===== config.mk =====
export PLATFORM = asap7
export DESIGN_NAME = iter_decoder_flat
export DESIGN_NICKNAME = d
export VERILOG_FILES = /design/src/rtl/iter_decoder_if.sv /design/src/rtl/iter_decoder.sv /design/src/flat_wrapper.sv
export SDC_FILE = /design/constraint.sdc
export NUM_CORES = 1
export LEC_CHECK = 0
export BUFFER_PORTS_ARGS = -buffer_cell BUFx2_ASAP7_75t_R
export CORE_MARGIN = 1
export CORE_UTILIZATION = 30
export CORNER = TC
export DETAILED_ROUTE_END_ITERATION = 16
export HOLD_SLACK_MARGIN = 15.0
export SYNTH_ARGS = -nofsm -noshare
export SYNTH_HDL_FRONTEND = slang
export SYNTH_SLANG_ARGS = --single-unit

===== constraint.sdc =====
# times in ps, capacitances in fF
create_clock -name clk -period 350 [get_ports clk]
set_input_delay 35 -clock clk [delete_from_list [all_inputs] [get_ports clk]]
set_output_delay 35 -clock clk [all_outputs]
set_load 1 [all_outputs]

===== src/rtl/iter_decoder_if.sv =====
// Valid/ready block stream and key-write bus for iter_decoder.
// master = producer/sink side, slave = decoder core.
interface iter_decoder_if #(
  parameter int KA_W = 2
);
  logic            in_valid;
  logic            in_ready;
  logic [15:0]     in_data;
  logic            out_valid;
  logic            out_ready;
  logic [15:0]     out_data;
  logic            key_we;
  logic [KA_W-1:0] key_addr;
  logic [15:0]     key_wdata;
  logic            key_err;

  modport master (
    output in_valid, in_data, out_ready, key_we, key_addr, key_wdata,
    input  in_ready, out_valid, out_data, key_err
  );

  modport slave (
    input  in_valid, in_data, out_ready, key_we, key_addr, key_wdata,
    output in_ready, out_valid, out_data, key_err
  );
endinterface


===== src/rtl/iter_decoder.sv =====
// Iterative NUM_ROUNDS-round decryptor for the 16-bit nibble cipher (S-AES style inverse ops).
// Optional input whitening is enabled by defining DEC_WHITEN_EN.
module iter_decoder #(
  parameter int NUM_ROUNDS = 4,
  parameter int KA_W       = (NUM_ROUNDS > 1) ? $clog2(NUM_ROUNDS) : 1
) (
  input  logic          clk,
  input  logic          rst,
  iter_decoder_if.slave bus,
  output logic          busy
`ifdef DEC_WHITEN_EN
  ,
  input  logic [15:0]   whiten_key
`endif
);

  typedef enum logic [1:0] {IDLE, RUN, DONE} state_e;

  localparam logic [KA_W-1:0] LAST_RND = KA_W'(NUM_ROUNDS - 1);

  state_e          state_q, state_d;
  logic [15:0]     data_q, data_d;
  logic [KA_W-1:0] rnd_q, rnd_d;
  logic            key_err_q;
  logic [15:0]     key_q [NUM_ROUNDS];

  logic [31:0]     addr_ext;
  logic            addr_ok;
  logic            key_wr_ok;
  logic [KA_W-1:0] key_idx;
  logic [15:0]     load_val;
  logic [15:0]     mc_out, sr_out, sb_out, round_out;

  // GF(2^4) arithmetic, field polynomial x^4 + x + 1
  function automatic logic [3:0] gf_mul2(input logic [3:0] a);
    return {a[2:0], 1'b0} ^ {2'b00, a[3], a[3]};
  endfunction

  function automatic logic [3:0] gf_mul9(input logic [3:0] a);
    return gf_mul2(gf_mul2(gf_mul2(a))) ^ a;
  endfunction

  // Inverse mix-columns: each column (two nibbles) times [9 2; 2 9]
  function automatic logic [15:0] reverse_mc(input logic [15:0] s);
    return {gf_mul9(s[15:12]) ^ gf_mul2(s[11:8]),
            gf_mul2(s[15:12]) ^ gf_mul9(s[11:8]),
            gf_mul9(s[7:4])   ^ gf_mul2(s[3:0]),
            gf_mul2(s[7:4])   ^ gf_mul9(s[3:0])};
  endfunction

  function automatic logic [15:0] shiftrow(input logic [15:0] s);
    return {s[15:12], s[3:0], s[7:4], s[11:8]};
  endfunction

  function automatic logic [3:0] r_box(input logic [3:0] n);
    logic [3:0] r;
    case (n)
      4'h0: r = 4'hA;  4'h1: r = 4'h5;  4'h2: r = 4'h9;  4'h3: r = 4'hB;
      4'h4: r = 4'h1;  4'h5: r = 4'h7;  4'h6: r = 4'h8;  4'h7: r = 4'hF;
      4'h8: r = 4'h6;  4'h9: r = 4'h0;  4'hA: r = 4'h2;  4'hB: r = 4'h3;
      4'hC: r = 4'hC;  4'hD: r = 4'h4;  4'hE: r = 4'hD;  default: r = 4'hE;
    endcase
    return r;
  endfunction

  assign mc_out = reverse_mc(data_q);
  assign sr_out = shiftrow(mc_out);

  for (genvar gi = 0; gi < 4; gi++) begin : g_rbox
    assign sb_out[4*gi +: 4] = r_box(sr_out[4*gi +: 4]);
  end

  // Keys are consumed last-to-first
  assign key_idx   = LAST_RND - rnd_q;
  assign round_out = sb_out ^ key_q[key_idx];

`ifdef DEC_WHITEN_EN
  assign load_val = bus.in_data ^ whiten_key;
`else
  assign load_val = bus.in_data;
`endif

  assign addr_ext  = 32'(bus.key_addr);
  assign addr_ok   = addr_ext < 32'(NUM_ROUNDS);
  assign key_wr_ok = bus.key_we && (state_q == IDLE) && addr_ok;

  always_ff @(posedge clk) begin
    if (rst) begin
      for (int i = 0; i < NUM_ROUNDS; i++) key_q[i] <= '0;
    end else if (key_wr_ok) begin
      for (int i = 0; i < NUM_ROUNDS; i++) begin
        if (addr_ext == 32'(i)) key_q[i] <= bus.key_wdata;
      end
    end
  end

  always_ff @(posedge clk) begin
    if (rst) begin
      state_q   <= IDLE;
      data_q    <= '0;
      rnd_q     <= '0;
      key_err_q <= 1'b0;
    end else begin
      state_q   <= state_d;
      data_q    <= data_d;
      rnd_q     <= rnd_d;
      key_err_q <= bus.key_we && !key_wr_ok;
    end
  end

  always_comb begin
    state_d = state_q;
    data_d  = data_q;
    rnd_d   = rnd_q;
    case (state_q)
      IDLE: begin
        if (bus.in_valid) begin
          data_d  = load_val;
          rnd_d   = '0;
          state_d = RUN;
        end
      end
      RUN: begin
        data_d = round_out;
        // Leave at the last round so rnd never wraps
        if (rnd_q == LAST_RND) begin
          rnd_d   = '0;
          state_d = DONE;
        end else begin
          rnd_d = rnd_q + KA_W'(1);
        end
      end
      DONE: begin
        if (bus.out_ready) state_d = IDLE;
      end
      default: state_d = IDLE;
    endcase
  end

  assign bus.in_ready  = (state_q == IDLE);
  assign bus.out_valid = (state_q == DONE);
  assign bus.out_data  = data_q;
  assign bus.key_err   = key_err_q;
  assign busy          = (state_q == RUN) || (state_q == DONE);

endmodule


===== src/flat_wrapper.sv =====
// flat-port wrapper written by rule: the top's interface ports become plain ports
module iter_decoder_flat 
#(
  parameter int NUM_ROUNDS = 4,
  parameter int KA_W       = (NUM_ROUNDS > 1) ? $clog2(NUM_ROUNDS) : 1
)
  (clk, rst, busy, bus_in_valid, bus_in_data, bus_out_ready, bus_key_we, bus_key_addr, bus_key_wdata, bus_in_ready, bus_out_valid, bus_out_data, bus_key_err);
  iter_decoder_if #(.KA_W(KA_W)) bus_i ();
  input  logic clk;
  input  logic rst;
  output logic busy;
  input wire logic [$bits(bus_i.in_valid)-1:0] bus_in_valid;
  input wire logic [$bits(bus_i.in_data)-1:0] bus_in_data;
  input wire logic [$bits(bus_i.out_ready)-1:0] bus_out_ready;
  input wire logic [$bits(bus_i.key_we)-1:0] bus_key_we;
  input wire logic [$bits(bus_i.key_addr)-1:0] bus_key_addr;
  input wire logic [$bits(bus_i.key_wdata)-1:0] bus_key_wdata;
  output wire logic [$bits(bus_i.in_ready)-1:0] bus_in_ready;
  output wire logic [$bits(bus_i.out_valid)-1:0] bus_out_valid;
  output wire logic [$bits(bus_i.out_data)-1:0] bus_out_data;
  output wire logic [$bits(bus_i.key_err)-1:0] bus_key_err;
  assign bus_i.in_valid = bus_in_valid;
  assign bus_i.in_data = bus_in_data;
  assign bus_i.out_ready = bus_out_ready;
  assign bus_i.key_we = bus_key_we;
  assign bus_i.key_addr = bus_key_addr;
  assign bus_i.key_wdata = bus_key_wdata;
  assign bus_in_ready = bus_i.in_ready;
  assign bus_out_valid = bus_i.out_valid;
  assign bus_out_data = bus_i.out_data;
  assign bus_key_err = bus_i.key_err;
  iter_decoder #(.NUM_ROUNDS(NUM_ROUNDS), .KA_W(KA_W)) u_core (.clk(clk), .rst(rst), .bus(bus_i), .busy(busy));
endmodule

==> results of run 1 <==
==> per-layer routing <==
layer,wire length [µm],part of all wire [%]
M7,0,0
M6,0,0
M5,55,3.3
M4,138,8.3
M3,773,47
M2,694,42
==> repair_timing <==
item | CTS | global route
gates resized for setup | 0 | 1
endpoints found under the setup margin | 0 | 1
endpoints found under the hold margin | 80 | 0
hold buffers | 50 | 0
==> cells by family after synthesis <==
logic type / Yosys count / share of synthesized area, %
buffers and inverters: 101 / 7.749
XOR/XNOR: 37 / 8.191
AND/OR/NAND/NOR: 107 / 13.63
AO/OA/AOI/OAI: 235 / 36.30
flip-flops: 85 / 34.13
==> area by class of cell <==
type / instances / area, µm²
well taps: 114 / 3.324
fillers: 1130 / 154.1
flip-flops and latches: 85 / 24.79
clock inverters: 4 / 0.8602
clock buffers: 12 / 1.400
inverters: 65 / 2.858
multi-input cells: 379 / 42.27
repair buffers: 119 / 8.952
==> final timing paths <==
kind	start	to	slack, ps	cells past startpoint
setup / recovery	u_core.state_q[0]$_SDFFE_PP0P_	busy	25	5
hold / removal	bus_key_wdata[12]	u_core.key_q[3][12]$_SDFFCE_PN0P_	21	4
setup reg to reg	u_core.bus.out_data[7]$_SDFFE_PP0P_	u_core.bus.out_data[9]$_SDFFE_PP0P_	47	6
hold reg to reg	u_core.key_q[3][5]$_SDFFCE_PN0P_	u_core.key_q[3][5]$_SDFFCE_PN0P_	65	2
==> critical path, cell delays in order (launching register included) <==
cell      delay (ps)
DFFHQNx1          75
INVx1             18
BUFx3             38
AND2x4            40
OR2x2             29
BUFx2             20
==> power breakdown <==
group / internal [W] / leakage (nW) / total, W / switching [W]
Combinational: 0.000280 / 52.6 / 0.000544 / 0.000264
Clock: 0.0000811 / 2.31 / 0.000191 / 0.000110
Sequential: 0.000323 / 18.9 / 0.000350 / 0.0000269
==> registers in the layout (all words and copies together), names as in the netlist <==
signal,flops
u_core.key_q,64
u_core.bus.out_data,16
u_core.rnd_q,2
u_core.state_q,2
u_core.bus.key_err,1
==> metrics by stage <==
step	std cells	power, W	instance area (µm²)	hold slack (ps)
floorplan	565	0.0008236	72.62	36.85
global placement	712	0.0008871	78.48	57.35
detailed placement	712	0.0008943	78.48	57.62
CTS	778	0.001088	84.39	21.30
global route	778	0.001119	84.45	17.76
finish	778	0.001085	84.45	20.83
==> layout by cell type, fill, tap and decap left out, types with 10 or more instances in the layout <==
cell type,n
AND2x2,11
DFFHQNx1,85
AO22x1,35
OAI21x1,38
NOR2x1,18
INVx1,64
BUFx2,109
OA211x2,29
XNOR2x2,28
OA21x2,57
AO21x1,48
AO32x1,10
NAND2x1,38
==> metrics.cfg, run 1 <==
[outcome]
status=complete, no violations

[flow_run]
max_cap_violations=0

[setup_path]
worst-path-max-fanout=19
worstSetupPathType=reg -> out
startpoint_type=register
required_ps=315
worstPathArrival_ps=290
worst_setup_path_end_kind=output pin

[floorplan]
die-area_um2=308.3
core_um2=238.5
start_util_pct=30.45
rows=57
die_x_um=17.56
pin_count=59
die_h_um=17.56

[logic_synthesis]
syn_nets=604
synth_warnings=1
ys.flop_type=DFFHQNx1
ys_top_cells_by_count=DFFHQNx1, INVx1, OA21x2, AO21x1
ys_seq_elements=85
yosysMostFrequentCell=DFFHQNx1
synth_area_leaders=DFFHQNx1, OA21x2, AO22x1
syn_area_um2=72.62
syn_inst=565
syn_area_per_cell_um2=0.1285
seq_area_frac_synth_pct=34.13
synth_top_area_share_pct=34.13
synthArstFlopShare_pct=0
synthDistinctLibCells=34
synth_top_area_cell=DFFHQNx1

[layout]
fin_util_pct=35.41
fin_nets=698
drive_gt1_share_pct=41.72
area.growth.synth_to_final_pct=16.28
num_antenna_cells=0

[drt]
via_count=5577
drcViolationCount=0
dr.pass1.iters=4
routedWlPerCell_um=2.135
ant_nets=0
drtIter0Drc=155
vias_per_cell=7.168
wl_mm=1.661

[global_routing]
overflow=0
grt-busiest-layer=M2
gr-usage-m4_pct=1.912
first_global_vias=5164
grt_max_degree=35
grt_pass1_wl_mm=2.567
grt.total_usage_pct=6.601
use_m3_pct=12.93
grtUsagem2_pct=15.51

[sta]
fin_setup_tns_ps=0
min_period_over_period_pct=93.00
fmax_ghz=3.072
setup_viol=0
max_slew_margin_pct=58.54
finalHoldViolations=0
rsz0062_at_grt=no
fin_skew_ps=6.279
period_minus_slack_ps=325.5
drv_slew=0
fin_ws_ps=24.51
tightest_slew_ps=132.7

[clock_tree]
insertion_delay_ps=68
cts_buffers=9
clock_path_buffers=2
cts_tree=built
path_clk_slew_ps=30
htree_num_levels=3
cts.sinks=85
post-cts-setup-buffer-count=0
clock-root-buffer=BUFx4

[placement]
gp_congestion=0.5661
port_buffers=58
place.detailed.hpwl_mm=1.189
dp_slack_ps=52.91

[hold_path]
hold_class=in -> reg

[power]
p_leak_nw=73.79
irDropWorstVdd_uv=4342
powerDensity_nw_per_um2=12850

Power figures use the tool's default switching activity.
==> run 2, diff against run 1 <==
--- a/config.mk
+++ b/config.mk
@@ -5,7 +5,8 @@
 export SDC_FILE = /design/constraint.sdc
 export NUM_CORES = 1
 export LEC_CHECK = 0
-export BUFFER_PORTS_ARGS = -buffer_cell BUFx2_ASAP7_75t_R
+export BUFFER_PORTS_ARGS = -buffer_cell BUFx3_ASAP7_75t_R
+export CORE_ASPECT_RATIO = 1.75
 export CORE_MARGIN = 1
 export CORE_UTILIZATION = 30
 export CORNER = TC
@@ -14,3 +15,4 @@
 export SYNTH_ARGS = -nofsm -noshare
 export SYNTH_HDL_FRONTEND = slang
 export SYNTH_SLANG_ARGS = --single-unit
+export TNS_END_PERCENT = 50
==> run 2 against run 1 <==
Design area increased by 2.0%; clock-buffer cell count is 3 higher; worst hold slack worse by 2.8 ps; combinational power increased by 2%; clock skew shrank 0.53 ps; routed wire length is 3.4% higher; sequential share of layout area fell by 0.57 points; critical path depth unchanged; worst setup slack worse by 0.74 ps; total power is 0.28% higher; highest routed layer unchanged.
==> metrics.cfg, run 2 (synthesized netlist as in run 1, its figures left out) <==
[power]
irDropWorstVdd_uv=3524  ; -19%
powerDensity_nw_per_um2=12640  ; -1.7%
p_leak_nw=76.10  ; +3.1%
power_w=0.001088  ; +0.28%

[floorplan]
start_util_pct=30.61  ; +0.16 points
rows=75  ; +32%
die_h_um=22.58  ; +29%
die_x_um=13.76  ; -22%
pin_count=59  ; unchanged
core_um2=237.3  ; -0.51%
die-area_um2=310.8  ; +0.80%

[layout]
num_antenna_cells=0  ; unchanged
fin_util_pct=36.29  ; +0.89 points
drive_gt1_share_pct=41.72  ; unchanged
top_register=u_core.key_q
area.growth.synth_to_final_pct=18.59
finalInstanceArea_um2=86.12  ; +2.0%
fin_nets=698  ; unchanged
final_cell_mix=DFFHQNx1, BUFx3, INVx1
layout_commonest_cell=DFFHQNx1
largest_reg_flops=64  ; unchanged

[sta]
fin_ws_ps=23.78  ; -0.7368 ps
fin_setup_tns_ps=0  ; unchanged
rsz0062_at_grt=no
finalHoldViolations=0  ; unchanged
period_minus_slack_ps=326.2  ; +0.7368 ps
tightest_slew_ps=119.5  ; -13.20 ps
fin_skew_ps=5.744  ; -0.5344 ps
setup_viol=0  ; unchanged
drv_slew=0  ; unchanged
max_slew_margin_pct=62.67  ; +4.1 points
min_period_over_period_pct=93.21  ; +0.21 points
fmax_ghz=3.065  ; -0.23%

[placement]
dp_slack_ps=53.16  ; +0.2507 ps
place.detailed.hpwl_mm=1.288  ; +8.3%
gp_congestion=0.5416  ; -4.3%
dpl-instance-area_um2=80.44  ; +2.5%
port_buffers=58  ; unchanged

[drt]
wl_mm=1.717  ; +3.4%
route.m4.wl_um=117  ; -15%
vias_per_cell=6.756  ; -5.8%
drtIter0Drc=71  ; -54%
ant_nets=0  ; unchanged
dr.pass1.iters=4  ; unchanged
wl_m3_um=944  ; +22%
drcViolationCount=0  ; unchanged
routedWlPerCell_um=2.109  ; -1.2%
via_count=5499  ; -1.4%
wl_m2_um=605  ; -13%

[hold_path]
hold_start=bus_key_we
hold_depth=4  ; unchanged
hold_end=u_core.bus.key_err$_SDFF_PP0_
hold_class=in -> reg

[clock_tree]
cts_tree=built
clock-root-buffer=BUFx4
insertion_delay_ps=67  ; about the same
cts_buffers=9  ; unchanged
path_clk_slew_ps=28  ; -2 ps
htree_num_levels=3  ; unchanged
cts.sinks=85  ; unchanged
clock_path_buffers=2  ; unchanged

[setup_path]
ff2ff_setup_slack_ps=48  ; about the same
crit_family=flip-flops
worstSetupPathType=reg -> out
r2r-end=u_core.bus.out_data[9]$_SDFFE_PP0P_
critPathBufInv=3  ; unchanged
r2r_cells=6  ; unchanged
worstPathArrival_ps=291  ; about the same
cp.depth=5  ; unchanged
worst-path-max-fanout=19  ; unchanged
required_ps=315  ; about the same
cp_slowest_cell=DFFHQNx1
worst_setup_path_end_kind=output pin
crit_path_max_incr_delay_ps=75  ; about the same
crit_top_cell=BUFx3
path_cells=INVx1 -> BUFx3 -> AND2x4 -> OR2x2 -> BUFx3
startpoint_type=register
rr_startpoint=u_core.bus.out_data[7]$_SDFFE_PP0P_

[global_routing]
grt_max_degree=35  ; unchanged
first_global_vias=5362  ; +3.8%
grt_pass1_wl_mm=2.680  ; +4.4%
overflow=0  ; unchanged
grt.total_usage_pct=6.833  ; +0.23 points

[outcome]
status=complete, no violations

[flow_run]
max_cap_violations=0  ; unchanged

==> run 2: worst max-delay path by stage <==
stage	start	slack [ps]	endpoint
2_1_floorplan	u_core.bus.out_data[7]$_SDFFE_PP0P_	65	u_core.bus.out_data[9]$_SDFFE_PP0P_
3_3_place_gp	u_core.bus.out_data[7]$_SDFFE_PP0P_	56	u_core.bus.out_data[9]$_SDFFE_PP0P_
3_5_place_dp	u_core.bus.out_data[7]$_SDFFE_PP0P_	53	u_core.bus.out_data[9]$_SDFFE_PP0P_
4_1_cts	u_core.state_q[0]$_SDFFE_PP0P_	6	busy
5_1_grt	u_core.state_q[0]$_SDFFE_PP0P_	11	busy
6_report	u_core.state_q[0]$_SDFFE_PP0P_	24	busy
==> run 2: routing by layer <==
| metal | up-vias | GRT usage [%] | part of all wire, % |
|---|---|---|---|
| M1 | 2179 | - | - |
| M5 | 0 | 2.295 | 2.9 |
| M7 | - | 0 | 0 |
| M3 | 262 | 15.72 | 55 |
| M2 | 3013 | 13.06 | 35 |
| M4 | 45 | 1.833 | 6.8 |
| M6 | 0 | 0 | 0 |
==> run 2: power breakdown <==
group | switching (W) | internal, W | total [W]
sequential | 0.0000281 | 0.000323 | 0.000352
clock | 0.0000984 | 0.0000857 | 0.000184
combinational | 0.000265 | 0.000287 | 0.000553
total | 0.000392 | 0.000697 | 0.00109
==> run 2: repair_timing <==
| item | 4_1_cts | 5_1_grt |
|---|---|---|
| endpoints found under the setup margin | 0 | 1 |
| hold endpoints to repair | 80 | 0 |
| gates resized for setup | 0 | 1 |
| hold buffers | 50 | 0 |
| setup buffers | 0 | 0 |
==> run 2: layout make-up <==
cell class | instances | area [µm²]
Timing Repair Buffer | 119 | 9.856
Fill cell | 1145 | 151.2
Multi-Input combinational cell | 379 | 42.27
Tap cell | 150 | 4.374
Clock buffer | 15 | 1.662
Sequential cell | 85 | 24.79
Inverter | 65 | 2.858
Clock inverter | 1 | 0.3208
==> run 2: stage by stage <==
| step | hold WS [ps] | std cells |
|---|---|---|
| floorplan | 36.85 | 565 |
| global placement | 57.68 | 748 |
| detailed placement | 56.86 | 748 |
| CTS | 15.46 | 814 |
| global route | 15.38 | 814 |
| finish | 17.99 | 814 |
==> run 2: worst min-delay path, stage by stage <==
cell and delay [ps]:
BUFx2 15, BUFx3 18, BUFx2 19, AND3x1 14
==> run 3, diff against run 2 <==
==> constraint.sdc (replaced) <==
# times in ps, capacitances in fF
create_clock -name clk -period 310 [get_ports clk]
set_input_delay 31 -clock clk [delete_from_list [all_inputs] [get_ports clk]]
set_output_delay 31 -clock clk [all_outputs]
set_load 1 [all_outputs]
==> run 3 against run 2 <==
Flip-flop and latch count unchanged; clock-buffer cell count decreased by 3; register-to-register slack got worse by 25 ps; largest power group unchanged; critical path type unchanged; clock power increased by 10%; first-iteration DRC count decreased by 7.0%.
==> metrics.cfg, run 3 (synthesized netlist as in run 1, its figures left out) <==
[sta]
setup_viol=0  ; unchanged
rsz0062_at_grt=no
min_period_over_period_pct=92.61
drv_slew=0  ; unchanged
fin_setup_tns_ps=0  ; unchanged
hold_ws_ps=18.80  ; +0.8022 ps
fin_ws_ps=22.91  ; -0.8672 ps
max_slew_margin_pct=64.42  ; +1.7 points
tightest_slew_ps=113.9  ; -5.598 ps
fin_skew_ps=4.276  ; -1.468 ps
finalHoldViolations=0  ; unchanged
fmax_ghz=3.483
period_minus_slack_ps=287.1

[layout]
regArea_um2=24.79  ; unchanged
final_cell_mix=DFFHQNx1, BUFx3, INVx1
top_register=u_core.key_q
fill_cells=1153  ; +0.70%
layout_commonest_cell=DFFHQNx1
fin_nets=717  ; +2.7%
area.growth.synth_to_final_pct=20.48
largest_reg_flops=64  ; unchanged
fin_util_pct=36.87  ; +0.58 points
drive_gt1_share_pct=43.34  ; +1.6 points
multi_input_area_um2=42.27  ; unchanged
num_antenna_cells=0  ; unchanged
finalInstanceArea_um2=87.49  ; +1.6%

[setup_path]
startpoint_type=register
worst_setup_path_end_kind=output pin
worstPathArrival_ps=256  ; -35 ps
required_ps=279  ; -36 ps
worst-path-max-fanout=13  ; -6
critPathLaunch=u_core.state_q[0]$_SDFFE_PP0P_
rr_startpoint=u_core.bus.out_data[2]$_SDFFE_PP0P_
worstSetupPathType=reg -> out

[hold_path]
hold_class=in -> reg
hold_start=bus_key_wdata[13]

[floorplan]
die-area_um2=310.8  ; unchanged
pin_count=59  ; unchanged
die_h_um=22.58  ; unchanged
core_um2=237.3  ; unchanged
start_util_pct=30.61  ; unchanged
die_x_um=13.76  ; unchanged
rows=75  ; unchanged

[outcome]
status=complete, no violations

[drt]
routedWlPerCell_um=2.048  ; -2.9%
vias_per_cell=6.570  ; -2.7%
dr.pass1.iters=3  ; -1
wl_mm=1.706  ; -0.64%
drtIter0Drc=66  ; -7.0%
drcViolationCount=0  ; unchanged
via_count=5473  ; -0.47%
ant_nets=0  ; unchanged

[power]
pwr-share-comb_pct=52.3  ; +1.5 points
p_sw_share_pct=36.62  ; +0.63 points
p_int_w=0.0007882  ; +13%
powerDensity_nw_per_um2=14210  ; +13%
p_leak_nw=78.27  ; +2.9%
p_sw_w=0.0004555  ; +16%
clkPwrFrac_pct=16.3  ; -0.6 points
irDropWorstVdd_uv=3439  ; -2.4%
sequentialPowerShare_pct=31.4  ; -0.9 points

[clock_tree]
cts_tree=built
htree_num_levels=3  ; unchanged
cts_buffers=9  ; unchanged
clock-root-buffer=BUFx4
path_clk_slew_ps=27  ; about the same
clock_path_buffers=2  ; unchanged
insertion_delay_ps=67  ; about the same
cts.sinks=85  ; unchanged

[placement]
dp_slack_ps=29.31  ; -23.85 ps
gp_congestion=0.5502  ; +1.6%
port_buffers=58  ; unchanged
place.detailed.hpwl_mm=1.295  ; +0.54%
dpl-instance-area_um2=81.63  ; +1.5%

[global_routing]
overflow=0  ; unchanged
grt_max_degree=35  ; unchanged
grt.total_usage_pct=6.757  ; -0.076 points
grt_pass1_wl_mm=2.637  ; -1.6%
first_global_vias=5319  ; -0.80%

[flow_run]
max_cap_violations=0  ; unchanged

[run 3: cell count changes in the layout (fill, tap and decap cells not counted), sizes merged]
cell / change
CKINVDC: -1
BUF: +16
INV: +4
[run 3: worst paths after layout]
kind / end / slack [ps] / cells after the start
max: busy / 23 / 5
min: u_core.key_q[2][13]$_SDFFCE_PN0P_ / 19 / 4
max reg2reg: u_core.bus.out_data[9]$_SDFFE_PP0P_ / 24 / 6
min reg2reg: u_core.key_q[3][7]$_SDFFCE_PN0P_ / 65 / 2
[run 3: layout make-up]
class,count,share of cell area [%]
clock inverter,4,0.3999
timing repair buffer,138,13.15
tap,150,4.999
sequential,85,28.33
clock buffer,12,1.550
multi-input combinational,379,48.31
inverter,65,3.266
[run 3: per-stage QoR]
stage	std cells	power, W
4_1_cts	830	0.001248
3_3_place_gp	761	0.001034
5_1_grt	833	0.001286
2_1_floorplan	565	0.0009299
6_report	833	0.001244
3_5_place_dp	761	0.001042
[run 3: repair_timing]
item / 4_1_cts / 5_1_grt
resized for setup: 1 / 0
endpoints found under the hold margin: 81 / 4
hold buffers: 52 / 3
setup buffers: 1 / 0
endpoints found under the setup margin: 1 / 0
[run 3: worst max-delay path, cell delays in order, from the launching register on]
cell and delay [ps]:
DFFHQNx1 59, INVx1 22, BUFx3 29, AND2x4 33
OR2x2 29, BUFx3 18
[run 3: power by group through the flow]
stage	sequential, W	clock (W)	combinational (W)
finish	0.000391	0.000203	0.000650
global route	0.000392	0.000217	0.000677
CTS	0.000391	0.000206	0.000651
detailed placement	0.000405	0	0.000636
global placement	0.000405	0	0.000630
floorplan	0.000406	0	0.000524
[run 3: metal layers]
| metal | global-route usage [%] | part of all wire [%] | wire length [µm] |
|---|---|---|---|
| M2 | 12.81 | 35 | 589 |
| M5 | 1.967 | 2.2 | 38 |
| M6 | 0 | 0 | 0 |
| M7 | 0 | 0 | 0 |
| M4 | 1.466 | 6.2 | 106 |
| M3 | 16.13 | 57 | 972 |
